--- src/rtl/tag_mem_pkg.sv ---
// Shared encodings for the tag memory arbiter: FSM states, bank selects,
// RorW codes and requester slot numbers.
package tag_mem_pkg;

    typedef enum logic [3:0] {
        ST_IDLE    = 4'd1,
        ST_PRECH   = 4'd2,
        ST_ACCESS  = 4'd4,
        ST_RECOVER = 4'd8
    } state_t;

    localparam logic [2:0] MEM_SEL_EPC = 3'd1;
    localparam logic [2:0] MEM_SEL_S1  = 3'd2;
    localparam logic [2:0] MEM_SEL_S2  = 3'd4;

    localparam logic [1:0] RORW_IDLE  = 2'b00;
    localparam logic [1:0] RORW_READ  = 2'b01;
    localparam logic [1:0] RORW_WRITE = 2'b10;

    localparam int REQ_SW = 0;
    localparam int REQ_EW = 1;
    localparam int REQ_RD = 2;
    localparam int REQ_N  = 3;

    // The EPC writer has a fixed bank; the sensor writer may only touch sensor banks.
    function automatic logic bank_legal(input logic [REQ_N-1:0] grant, input logic [2:0] bank);
        if (grant[REQ_EW])
            return 1'b1;
        if (bank == MEM_SEL_S1 || bank == MEM_SEL_S2)
            return 1'b1;
        return grant[REQ_RD] && (bank == MEM_SEL_EPC);
    endfunction

endpackage

--- src/rtl/tag_mem_arb_prio.sv ---
// Fixed-priority requester select (sw > ew > rd) with a saturating starvation
// counter that lets a waiting read win after STARVE_LIMIT write grants.
module tag_mem_arb_prio
    import tag_mem_pkg::*;
#(
    parameter int STARVE_LIMIT = 4
) (
    input  logic             clk,
    input  logic             reset,
    input  logic             eval,
    input  logic             sw_req,
    input  logic             ew_req,
    input  logic             rd_req,
    output logic [REQ_N-1:0] grant
);

    localparam int CNT_W = $clog2(STARVE_LIMIT + 1);

    logic [CNT_W-1:0] starve_cnt_reg;
    logic             starved;

    assign starved = (starve_cnt_reg == CNT_W'(STARVE_LIMIT));

    always_comb begin
        grant = '0;
        if (eval) begin
            if (rd_req && starved)
                grant[REQ_RD] = 1'b1;
            else if (sw_req)
                grant[REQ_SW] = 1'b1;
            else if (ew_req)
                grant[REQ_EW] = 1'b1;
            else if (rd_req)
                grant[REQ_RD] = 1'b1;
        end
    end

    // Only write grants that overtake a pending read count towards starvation.
    always_ff @(posedge clk or posedge reset) begin
        if (reset)
            starve_cnt_reg <= '0;
        else if (!rd_req || grant[REQ_RD])
            starve_cnt_reg <= '0;
        else if ((grant[REQ_SW] || grant[REQ_EW]) && !starved)
            starve_cnt_reg <= starve_cnt_reg + 1'b1;
    end

endmodule

--- src/rtl/tag_mem_arbiter.sv ---
// Arbitrates the tag memory macro between sensor write, EPC write and read
// paths, sequencing precharge/access/recover with fully registered outputs.
module tag_mem_arbiter
    import tag_mem_pkg::*;
#(
    parameter int ADDR_W       = 6,
    parameter int DATA_W       = 16,
    parameter int STARVE_LIMIT = 4
) (
    input  logic              clk,
    input  logic              reset,
    input  logic              sw_req,
    input  logic [2:0]        sw_bank,
    input  logic [ADDR_W-1:0] sw_addr,
    input  logic [DATA_W-1:0] sw_data,
    output logic              sw_done,
    input  logic              ew_req,
    input  logic [ADDR_W-1:0] ew_addr,
    input  logic [DATA_W-1:0] ew_data,
    output logic              ew_done,
    input  logic              rd_req,
    input  logic [2:0]        rd_bank,
    input  logic [ADDR_W-1:0] rd_addr,
    output logic [DATA_W-1:0] rd_data,
    output logic              rd_done,
    output logic              err_bank,
    input  logic [DATA_W-1:0] mem_read_in,
    output logic [DATA_W-1:0] mem_data_out,
    output logic [ADDR_W-1:0] mem_address,
    output logic [2:0]        mem_sel,
    output logic              PC_B,
    output logic              WE,
    output logic              SE,
    output logic [1:0]        RorW,
    output logic              busy
);

    state_t             state_reg;
    logic [REQ_N-1:0]   grant;
    logic [REQ_N-1:0]   winner_reg;
    logic [DATA_W-1:0]  lat_data_reg;
    logic [2:0]         req_bank;
    logic [ADDR_W-1:0]  req_addr;
    logic [DATA_W-1:0]  req_data;

    tag_mem_arb_prio #(
        .STARVE_LIMIT(STARVE_LIMIT)
    ) u_prio (
        .clk   (clk),
        .reset (reset),
        .eval  (state_reg == ST_IDLE),
        .sw_req(sw_req),
        .ew_req(ew_req),
        .rd_req(rd_req),
        .grant (grant)
    );

    always_comb begin
        req_bank = sw_bank;
        req_addr = sw_addr;
        req_data = sw_data;
        if (grant[REQ_EW]) begin
            req_bank = MEM_SEL_EPC;
            req_addr = ew_addr;
            req_data = ew_data;
        end else if (grant[REQ_RD]) begin
            req_bank = rd_bank;
            req_addr = rd_addr;
            req_data = '0;
        end
    end

    always_ff @(posedge clk or posedge reset) begin
        if (reset) begin
            state_reg    <= ST_IDLE;
            winner_reg   <= '0;
            lat_data_reg <= '0;
            rd_data      <= '0;
            sw_done      <= 1'b0;
            ew_done      <= 1'b0;
            rd_done      <= 1'b0;
            err_bank     <= 1'b0;
            mem_data_out <= '0;
            mem_address  <= '0;
            mem_sel      <= '0;
            PC_B         <= 1'b1;
            WE           <= 1'b0;
            SE           <= 1'b0;
            RorW         <= RORW_IDLE;
            busy         <= 1'b0;
        end else begin
            sw_done  <= 1'b0;
            ew_done  <= 1'b0;
            rd_done  <= 1'b0;
            err_bank <= 1'b0;
            unique case (state_reg)
                ST_IDLE: begin
                    if (|grant) begin
                        winner_reg   <= grant;
                        lat_data_reg <= req_data;
                        busy         <= 1'b1;
                        if (bank_legal(grant, req_bank)) begin
                            state_reg   <= ST_PRECH;
                            PC_B        <= 1'b0;
                            mem_sel     <= req_bank;
                            mem_address <= req_addr;
                            RorW        <= grant[REQ_RD] ? RORW_READ : RORW_WRITE;
                        end else begin
                            // Bad bank: skip the macro entirely and report at once.
                            state_reg <= ST_RECOVER;
                            sw_done   <= grant[REQ_SW];
                            ew_done   <= grant[REQ_EW];
                            rd_done   <= grant[REQ_RD];
                            err_bank  <= 1'b1;
                        end
                    end
                end
                ST_PRECH: begin
                    PC_B <= 1'b1;
                    if (winner_reg[REQ_RD]) begin
                        SE <= 1'b1;
                    end else begin
                        WE           <= 1'b1;
                        mem_data_out <= lat_data_reg;
                    end
                    state_reg <= ST_ACCESS;
                end
                ST_ACCESS: begin
                    WE   <= 1'b0;
                    SE   <= 1'b0;
                    RorW <= RORW_IDLE;
                    if (winner_reg[REQ_RD])
                        rd_data <= mem_read_in;
                    sw_done   <= winner_reg[REQ_SW];
                    ew_done   <= winner_reg[REQ_EW];
                    rd_done   <= winner_reg[REQ_RD];
                    state_reg <= ST_RECOVER;
                end
                ST_RECOVER: begin
                    state_reg <= ST_IDLE;
                    busy      <= 1'b0;
                end
                default: begin
                    state_reg <= ST_IDLE;
                    busy      <= 1'b0;
                end
            endcase
        end
    end

endmodule

--- config.mk ---
export PLATFORM = asap7
export DESIGN_NAME = tag_mem_arbiter
export DESIGN_NICKNAME = d
export VERILOG_FILES = /design/src/rtl/tag_mem_pkg.sv /design/src/rtl/tag_mem_arb_prio.sv /design/src/rtl/tag_mem_arbiter.sv
export SDC_FILE = /design/constraint.sdc
export NUM_CORES = 1
export LEC_CHECK = 0
export BUFFER_PORTS_ARGS = -buffer_cell BUFx2_ASAP7_75t_R
export CAP_MARGIN = 5
export CORE_MARGIN = 1
export CORE_UTILIZATION = 48
export CORNER = BC
export DETAILED_ROUTE_END_ITERATION = 10
export PLACE_DENSITY = 0.79
export SLEW_MARGIN = 20
export SYNTH_ARGS = -nofsm -noshare
export SYNTH_HDL_FRONTEND = slang
export SYNTH_SLANG_ARGS = --single-unit
--- constraint.sdc ---
# times in ps, capacitances in fF
create_clock -name clk -period 242 [get_ports clk]
set_clock_uncertainty 10 [all_clocks]
set_input_delay 12.1 -clock clk [delete_from_list [all_inputs] [get_ports clk]]
set_output_delay 12.1 -clock clk [all_outputs]
set_load 5 [all_outputs]
# Word-level counts from Yosys, hierarchy flattened
# Cells that the tools add are included.
# W data, S select, Z words.
[word_totals]
ff_bits = 77
in_bits = 77
output_inout_bits = 51
word_cells = 111
[classes]
add_sub_neg = 1
eq_ne = 11
muxes = 57
bitwise_logic = 2
reduce_logical = 23
[ops]
columns = ["operator", "n"]
rows = [
  ["$mux W1", 32],
  ["$mux W16", 2],
  ["$mux W3", 5],
  ["$pmux W1 S2", 7],
  ["$mux W6", 2],
  ["$pmux W4 S3", 1],
  ["$reduce_and A2 Y1", 6],
  ["$mux W2", 5],
  ["$reduce_and A3 Y1", 3],
  ["$mux W4", 2],
  ["$ne A2 B2 Y1 const B", 4],
  ["$reduce_bool A2 Y1", 4],
  ["$eq A3 B3 Y1 const B", 2],
  ["$eq A4 B1 Y1 const B", 1],
  ["$eq A4 B2 Y1 const B", 1],
  ["$eq A4 B3 Y1 const B", 1],
  ["$pmux W2 S2", 1],
  ["$add A3 B1 Y3 const B", 1],
  ["$eq A3 B1 Y1 const B", 1],
  ["$eq A3 B2 Y1 const B", 1],
  ["$logic_and A1 B1 Y1", 3],
  ["$logic_or A1 B1 Y1", 3],
  ["$reduce_or A3 Y1", 1],
  ["$logic_not A1 Y1", 2],
  ["other kinds (2)", 3],
]

# Longest topological paths before layout
# Gate-level depths: netlist (run 1).
[depth]
ltp_word = 20
ltp_mapped = 11
depth_no_buf = 7

# Modules after synthesis
# A second synthesis (run 1) with hierarchy kept.
[unflattened]
hier_cells = 398
hier_area_um2 = 57.066
[modules_own_cells]
columns = ["mod", "instances", "cells_per_inst", "area_each_um2", "seq_area_each_um2"]
rows = [
  ["tag_mem_arbiter", 1, 367, 53.450, 28.052],
  ["tag_mem_arb_prio", 1, 31, 3.616, 1.137],
]

# Worst setup path before layout (run 1)
# OpenSTA, ideal clock, no wires.
[synth_path]
kind = "flip-flop to flip-flop"
startpoint = "register u_prio.starve_cnt_reg[0]"
endpoint = "register PC_B"
setup_ps = 14.7
t_arrival_ps = 226.1
required_ps = 217.3
setup_slack_ps = -8.8
path_stages_with_launch = 11
path_buffers = 3
synth_period_minus_slack_ps = 250.8
path_cell_list = "DFFASRHQNx1 > AND2x4 > AO33x2 > BUFx6f > AND3x1 > OA222x2 > OA21x2 > BUFx6f > NOR2x2 > BUFx6f > AO21x2"
[synth_between]
elab_chain_cells = 18
elab_cells_between_ends = 28
cone_classes = "eq/ne: 6; mux: 17; reduce/logical: 5"
[synth_lines]
columns = ["item", "line", "source"]
rows = [
  ["start: declaration", "tag_mem_arb_prio.sv:19", "logic [CNT_W-1:0] starve_cnt_reg;"],
  ["start signal: assignment", "tag_mem_arb_prio.sv:45", "starve_cnt_reg <= starve_cnt_reg + 1'b1;"],
  ["$eq A3 B3 Y1 (*)", "tag_mem_arb_prio.sv:22", "assign starved = (starve_cnt_reg == CNT_W'(STARVE_LIMIT));"],
  ["$logic_and A1 B1 Y1 (*)", "tag_mem_arb_prio.sv:27", "if (rd_req && starved)"],
  ["$mux W1", "tag_mem_arb_prio.sv:27", ""],
  ["$mux W3 (*)", "tag_mem_arb_prio.sv:26", "if (eval) begin"],
  ["$mux W3", "tag_mem_arbiter.sv:66", "end else if (grant[REQ_RD]) begin"],
  ["$mux W3", "tag_mem_arbiter.sv:62", "if (grant[REQ_EW]) begin"],
  ["$eq A3 B2 Y1 / $eq A3 B3 Y1 (equally long branches)", "tag_mem_pkg.sv:29", "if (bank == MEM_SEL_S1 || bank == MEM_SEL_S2)"],
  ["$logic_or A1 B1 Y1", "tag_mem_pkg.sv:29", ""],
  ["$mux W1 (2 in series)", "tag_mem_pkg.sv:29", ""],
  ["$mux W1", "tag_mem_arbiter.sv:98", "if (|grant) begin"],
  ["$mux W1", "tag_mem_arbiter.sv:96", "unique case (state_reg)"],
  ["$mux W1", "tag_mem_pkg.sv:31", "return grant[REQ_RD] && (bank == MEM_SEL_EPC);"],
  ["$mux W1", "tag_mem_pkg.sv:29", ""],
  ["$mux W1", "tag_mem_arbiter.sv:98", ""],
  ["$mux W1", "tag_mem_arbiter.sv:96", ""],
  ["$ne A2 B2 Y1 (no line)", "--", ""],
  ["$reduce_and A3 Y1 (no line) (*)", "--", ""],
  ["end signal: assignment", "tag_mem_arbiter.sv:86", "PC_B <= 1'b1;"],
  ["end signal: assignment", "tag_mem_arbiter.sv:104", "PC_B <= 1'b0;"],
  ["end signal: assignment", "tag_mem_arbiter.sv:119", "PC_B <= 1'b1;"],
  ["end: declaration", "tag_mem_arbiter.sv:31", "output logic PC_B,"],
]
# Every way passes the cells marked *; elsewhere a longest branch is shown, timed or not. The select of a mux whose other input is x is not followed.
# A chain may end at the register's enable or synchronous reset.

# Worst setup path after layout (run 1)
[layout_path]
startpoint = "register state_reg[1]"
endpoint = "register mem_address[5]"
[layout_between]
elab_chain_cells = 15
elab_cells_between_ends = 25
cone_classes = "eq/ne: 4; mux: 17; reduce/logical: 4"
[layout_lines]
columns = ["item", "line", "source"]
rows = [
  ["start: declaration", "tag_mem_arbiter.sv:38", "state_t state_reg;"],
  ["start signal: assignment", "tag_mem_arbiter.sv:75", "state_reg <= ST_IDLE;"],
  ["start signal: assignment", "tag_mem_arbiter.sv:103", "state_reg <= ST_PRECH;"],
  ["start signal: assignment", "tag_mem_arbiter.sv:110", "state_reg <= ST_RECOVER;"],
  ["$eq A4 B1 Y1 (*)", "tag_mem_arbiter.sv:51, tag_mem_arbiter.sv:96", ""],
  ["$mux W3", "tag_mem_arb_prio.sv:26", ""],
  ["$mux W3", "tag_mem_arbiter.sv:66", ""],
  ["$mux W3", "tag_mem_arbiter.sv:62", ""],
  ["$eq A3 B2 Y1 / $eq A3 B3 Y1 (equally long branches)", "tag_mem_pkg.sv:29", ""],
  ["$logic_or A1 B1 Y1", "tag_mem_pkg.sv:29", ""],
  ["$mux W1 (2 in series)", "tag_mem_pkg.sv:29", ""],
  ["$mux W1", "tag_mem_arbiter.sv:98", ""],
  ["$mux W1", "tag_mem_arbiter.sv:96", ""],
  ["$mux W1", "tag_mem_pkg.sv:31", ""],
  ["$mux W1", "tag_mem_pkg.sv:29", ""],
  ["$mux W1", "tag_mem_arbiter.sv:98", ""],
  ["$mux W1", "tag_mem_arbiter.sv:96", ""],
  ["$reduce_and A3 Y1 (no line)", "--", ""],
  ["end signal: assignment", "tag_mem_arbiter.sv:106", "mem_address <= req_addr;"],
  ["end: declaration", "tag_mem_arbiter.sv:29", "output logic [ADDR_W-1:0] mem_address,"],
]
# Marks and branches as above.

==> flow_summary.yaml, run 1 <==
routing:
  drcViolationCount: 0
  wl_per_cell_microns: 1.74
  drt-total-wl_mm: 1.41
  dr.pass1.iters: 4
  viasPerCell: 6.28
  vias: 5108
  first_iter_violations: 118
  drtAntennaViolNets: 0
die:
  design.core.area_sq_um: 117
  num_rows: 40
  io_pins: 128
  start_util_pct: 48.8
  die_w_microns: 12.9
  dieArea_sq_um: 167
  die_h_microns: 12.9
finish:
  area_growth_pct: 45.7
  final_util_pct: 71.1
  design_area_sq_um: 83.4
  multiInputGateArea_sq_um: 22.2
  drive_gt1_share_pct: 52.9
  mostFrequentLayoutCell: "BUFx2"
  seqCellArea_sq_um: 29.2
  finalNetCount: 806
  final-instance-count-excl-fill: 814
  fillers: 566
  final_cell_mix: "BUFx2, INVx1, DFFASRHQNx1, TIEHIx1, OA21x2"
  antennaDiodeCount: 0
clock_tree:
  cts_tree: "done"
  clock_latency_ps: 46
  htree_levels: 3
  clockBufferDepth: 2
  root_buffer: "BUFx4"
  cts.sinks: 77
  cts_buffers: 9
  path_clk_slew_ps: 17
sta:
  timing.hold.ws_ps: -1.87
  rsz0062_at_grt: "yes"
  timing.final.ws_setup_ps: 1.11
  fin_crit_sh_pct: 99.5
  setup_viol: 0
  worst_slew_pin_slew_ps: 128
  slew_violations: 0
  finalHoldViolCount: 1
  max_freq_mhz: 4150
  timing.slew.headroom_pct: 59.9
  period_needed_ps: 241
synth:
  synthXorXnorAreaFrac_pct: 0.561
  yosysUniqueCellTypes: 34
  postSynthAreaPerCell_sq_um: 0.144
  synth_seq_area_share_pct: 51.0
  synth_compound_area_share_pct: 26.6
  synth_comb_area_leader: "compound AO/OA/AOI/OAI gates"
  synth_ff_type: "DFFASRHQNx1"
  ys_ff_latch: 77
  synthAdderAreaFrac_pct: 0
  async_reset_ff_share_pct: 100
  synth-simple-area-share_pct: 10.9
  synthCells: 398
  syn_area_sq_um: 57.2
  yosys_warnings: 1
flow_run:
  maxCapViolCount: 0
place:
  postPlaceCellArea_sq_um: 72.2
  place_inst: 681
  portBuffers: 127
  place_hpwl_microns: 959
  gp_congestion: 0.519
  pre_cts_ws_ps: -7.50
critical_path:
  crit_path_start: "state_reg[1]"
  crit_chain: "BUFx3 > AND4x2 > AND3x1 > OA222x2 > OA21x2 > OA21x2 > AO21x2"
  reg2reg_from: "state_reg[1]"
  path_common_cell: "OA21x2"
  crit_type: "flip-flop to flip-flop"
  endpoint_kind: "flip-flop"
  required_ps: 265
  critPathLaunchType: "flip-flop"
  slowest_delay_ps: 47
  crit_fanout: 8
  slowest_stage: "DFFASRHQNx1"
  cp.arrival_ps: 264
outcome:
  violations: "negative hold slack"
  status: "finished with violations"
global_route:
  grt_usage_pct: 10.5
  grt_pass1_wl_mm: 2.28
  grt_max_degree: 36
  grt_pass1_vias: 4951
  overflow: 0
power_and_ir_drop:
  p_per_area_nw_per_um2: 31700
  p_leak_nw: 42.0
  ir_drop_mv: 13.1
worst_hold_path:
  hold_path.class: "primary input to asynchronous set/reset pin"
path summary, 6_finish.rpt:
path	end	slack (ps)	cells after the start
max	mem_address[5]	1	7
min reg2reg	winner_reg[0]	29	1
max reg2reg	mem_address[5]	1	7
min in group clk	mem_address[3]	2	5
max in group asynchronous	mem_address[2]	138	5
min	RorW[0]	-2	4
metal layers:
| metal | vias up | global-route usage [%] | routed length, microns |
|---|---|---|---|
| M1 | 1912 | - | - |
| M2 | 2658 | 22.1 | 437 |
| M3 | 442 | 22.4 | 727 |
| M4 | 96 | 2.77 | 169 |
| M5 | 0 | 4.32 | 79 |
| M6 | 0 | 0 | 0 |
| M7 | - | 0 | 0 |
synth_stat cells, types with 3 or more instances:
| library cell | n | share of area [%] |
|---|---|---|
| OAI21x1 | 4 | 0.82 |
| AND3x1 | 13 | 2.0 |
| AOI21x1 | 4 | 0.82 |
| BUFx2 | 17 | 2.2 |
| AND4x1 | 3 | 0.54 |
| AO21x1 | 35 | 5.4 |
| AO21x2 | 7 | 1.2 |
| OA21x2 | 60 | 11 |
| NAND2x1 | 4 | 0.61 |
| AND2x2 | 13 | 2.0 |
| DFFASRHQNx1 | 77 | 51 |
| NOR2x1 | 5 | 0.76 |
| OR3x1 | 18 | 2.8 |
| INVx1 | 88 | 6.7 |
| BUFx6f | 4 | 1.0 |
| OR4x1 | 4 | 0.71 |
| OA31x2 | 4 | 1.5 |
| AO221x1 | 16 | 4.1 |
worst max-delay path: cells and delay by family (launching register included):
kind | cells | cell delay, ps
AND/OR/NAND/NOR | 2 | 64
flip-flops | 1 | 47
AO/OA/AOI/OAI | 4 | 87
buffers and inverters | 1 | 17
power by group:
part / total (mW) / internal (mW) / switching (mW)
Combinational: 1.42 / 0.661 / 0.758
Clock: 0.384 / 0.225 / 0.159
Sequential: 0.842 / 0.751 / 0.0919
per-stage QoR:
step	power [mW]	setup TNS, ps
after global routing	2.73	-8.92
after global placement	2.16	-6.30
final	2.65	0
after CTS	2.62	-1.30
after floorplan	1.90	-75.9
after detailed placement	2.18	-77.4
cell type report:
class,count,share of cell area (%)
clock buffer,15,2.52
clock inverter,1,0.0875
inverter,88,4.67
multi-input combinational,209,26.6
sequential,77,35.0
tap,80,2.80
tie,77,4.04
timing repair buffer,267,24.3
cells by family after synthesis:
family                 count (synthesis)
flip-flops                            77
AO/OA/AOI/OAI                        138
XOR/XNOR                               2
buffers and inverters                113
AND/OR/NAND/NOR                       67
other                                  1
what timing repair did:
item,4_1_cts,5_1_grt
cloned,2,0
endpoints found under the hold margin,73,0
hold buffers,107,0
endpoints found under the setup margin,16,15
pin swaps,4,11
gates resized for setup,1,5
setup buffers,3,5
No activity file was read; power rests on OpenSTA's default activity.
==> run 2: changes to the inputs <==
--- a/config.mk
+++ b/config.mk
@@ -11,7 +11,9 @@
 export CORE_UTILIZATION = 48
 export CORNER = BC
 export DETAILED_ROUTE_END_ITERATION = 10
+export HOLD_SLACK_MARGIN = 12.0
 export PLACE_DENSITY = 0.79
+export SKIP_CTS_REPAIR_TIMING = 1
 export SLEW_MARGIN = 20
 export SYNTH_ARGS = -nofsm -noshare
 export SYNTH_HDL_FRONTEND = slang
==> run 2 against run 1 <==
  * The flow finishes with violations (negative setup slack)
  * Sequential power is essentially flat
  * Sequential cell count is the same
  * Non-clock buffer count grew 31
  * Count of clock-buffer cells in the layout is the same
  * Combinational power is essentially flat
  * Critical path depth grew 1
  * First-iteration DRC count grew 4.2%
  * Utilization grew 1.8 points
  * Register-to-register slack is essentially flat
  * Worst setup slack lost 1.2 ps
  * Clock power is essentially flat
  * Wire length grew 2.4%
==> flow_summary.yaml, run 2 (synthesis results as in run 1) <==
finish:
  antennaDiodeCount: 0
  seqCellArea_sq_um: 29.2
  final_util_pct: 72.9
  design_area_sq_um: 85.4
  area_growth_pct: 49.3
  multiInputGateArea_sq_um: 22.0
  mostFrequentLayoutCell: "BUFx2"
  fillers: 536
  finalNetCount: 837
  final_cell_mix: "BUFx2, INVx1, DFFASRHQNx1, TIEHIx1, OA21x2"
  final-instance-count-excl-fill: 845
  drive_gt1_share_pct: 54.4
global_route:
  grt_pass1_vias: 4419
  grt_usage_pct: 9.27
  grt_pass1_wl_mm: 1.99
  grt_max_degree: 36
  overflow: 0
outcome:
  status: "finished with violations"
  violations: "negative setup slack"
sta:
  timing.slew.headroom_pct: 68.4
  finalHoldViolCount: 0
  timing.final.ws_setup_ps: -0.0507
  timing.hold.ws_ps: 3.56
  slew_violations: 0
  setup_viol: 1
  fin_crit_sh_pct: 100
  rsz0062_at_grt: "yes"
  period_needed_ps: 242
  worst_slew_pin_slew_ps: 101
  max_freq_mhz: 4130
worst_hold_path:
  hold_path.class: "primary input to flip-flop"
  holdPathStages: 5
clock_tree:
  cts_tree: "done"
  path_clk_slew_ps: 18
  root_buffer: "BUFx4"
  cts.sinks: 77
  clock_latency_ps: 46
  htree_levels: 3
  cts_buffers: 9
  clockBufferDepth: 2
critical_path:
  endpoint_kind: "flip-flop"
  required_ps: 265
  critPathLaunchType: "flip-flop"
  crit_fanout: 5
  crit_type: "flip-flop to flip-flop"
  worstRegToRegCells: 8
  cp.arrival_ps: 265
routing:
  drt-total-wl_mm: 1.45
  viasPerCell: 6.18
  dr.pass1.iters: 4
  drtAntennaViolNets: 0
  first_iter_violations: 123
  vias: 5221
  drcViolationCount: 0
  wl_per_cell_microns: 1.71
place:
  gp_congestion: 0.519
  postPlaceCellArea_sq_um: 72.2
  portBuffers: 127
  place_inst: 681
  place_hpwl_microns: 959
die:
  start_util_pct: 48.8
  die_h_microns: 12.9
  design.core.area_sq_um: 117
  io_pins: 128
  die_w_microns: 12.9
  dieArea_sq_um: 167
  num_rows: 40
power_and_ir_drop:
  p_leak_nw: 43.8
  ir_drop_mv: 13.2
  p_per_area_nw_per_um2: 30700
flow_run:
  maxCapViolCount: 0
run 2: per-layer routing:
metal | routed length (microns) | global-route usage [%] | vias up
M7 | 0 | 0 | -
M6 | 0 | 0 | 0
M5 | 80 | 4.17 | 0
M4 | 171 | 2.89 | 94
M3 | 756 | 19.3 | 449
M2 | 440 | 19.2 | 2704
M1 | - | - | 1974
run 2: worst paths after layout:
| check | from | end | slack (ps) |
|---|---|---|---|
| min in group asynchronous | reset | state_reg[0] | 18 |
| hold / removal | sw_addr[3] | mem_address[3] | 4 |
| max in group asynchronous | reset | mem_data_out[1] | 138 |
| setup / recovery | state_reg[1] | u_prio.starve_cnt_reg[2] | -0.05 |
| setup reg to reg | state_reg[1] | u_prio.starve_cnt_reg[2] | -0.05 |
| hold reg to reg | winner_reg[0] | winner_reg[0] | 29 |
run 2: critical path, cell delays in order, from the launching register on:
cell	delay [ps]
DFFASRHQNx1	47
INVx2	9
OR4x1	39
BUFx6f	20
OR4x1	31
AO21x2	24
NOR2x1	9
XNOR2x2	22
AND3x1	17
run 2: cell type report:
cell class,count,share of cell area (%)
well taps,80,2.73
repair buffers,298,26.3
flip-flops and latches,77,34.2
multi-input cells,209,25.8
tie cells,77,3.94
clock buffers,15,2.46
inverters,88,4.54
clock inverters,1,0.0853
run 2: per-stage QoR:
stage / total power, mW / setup TNS, ps / setup WS [ps]
floorplan: 1.90 / -75.9 / -8.29
global placement: 2.16 / -6.30 / -1.80
detailed placement: 2.18 / -77.4 / -7.50
CTS: 2.56 / -117 / -10.7
global route: 2.70 / -23.9 / -4.63
finish: 2.62 / -0.0507 / -0.0507
run 2: report_power, final:
part           total (mW)  switching [mW]  internal, mW
Sequential          0.843          0.0927         0.751
Combinational        1.39           0.748         0.645
Clock               0.384           0.159         0.225
Total                2.62            1.00          1.62
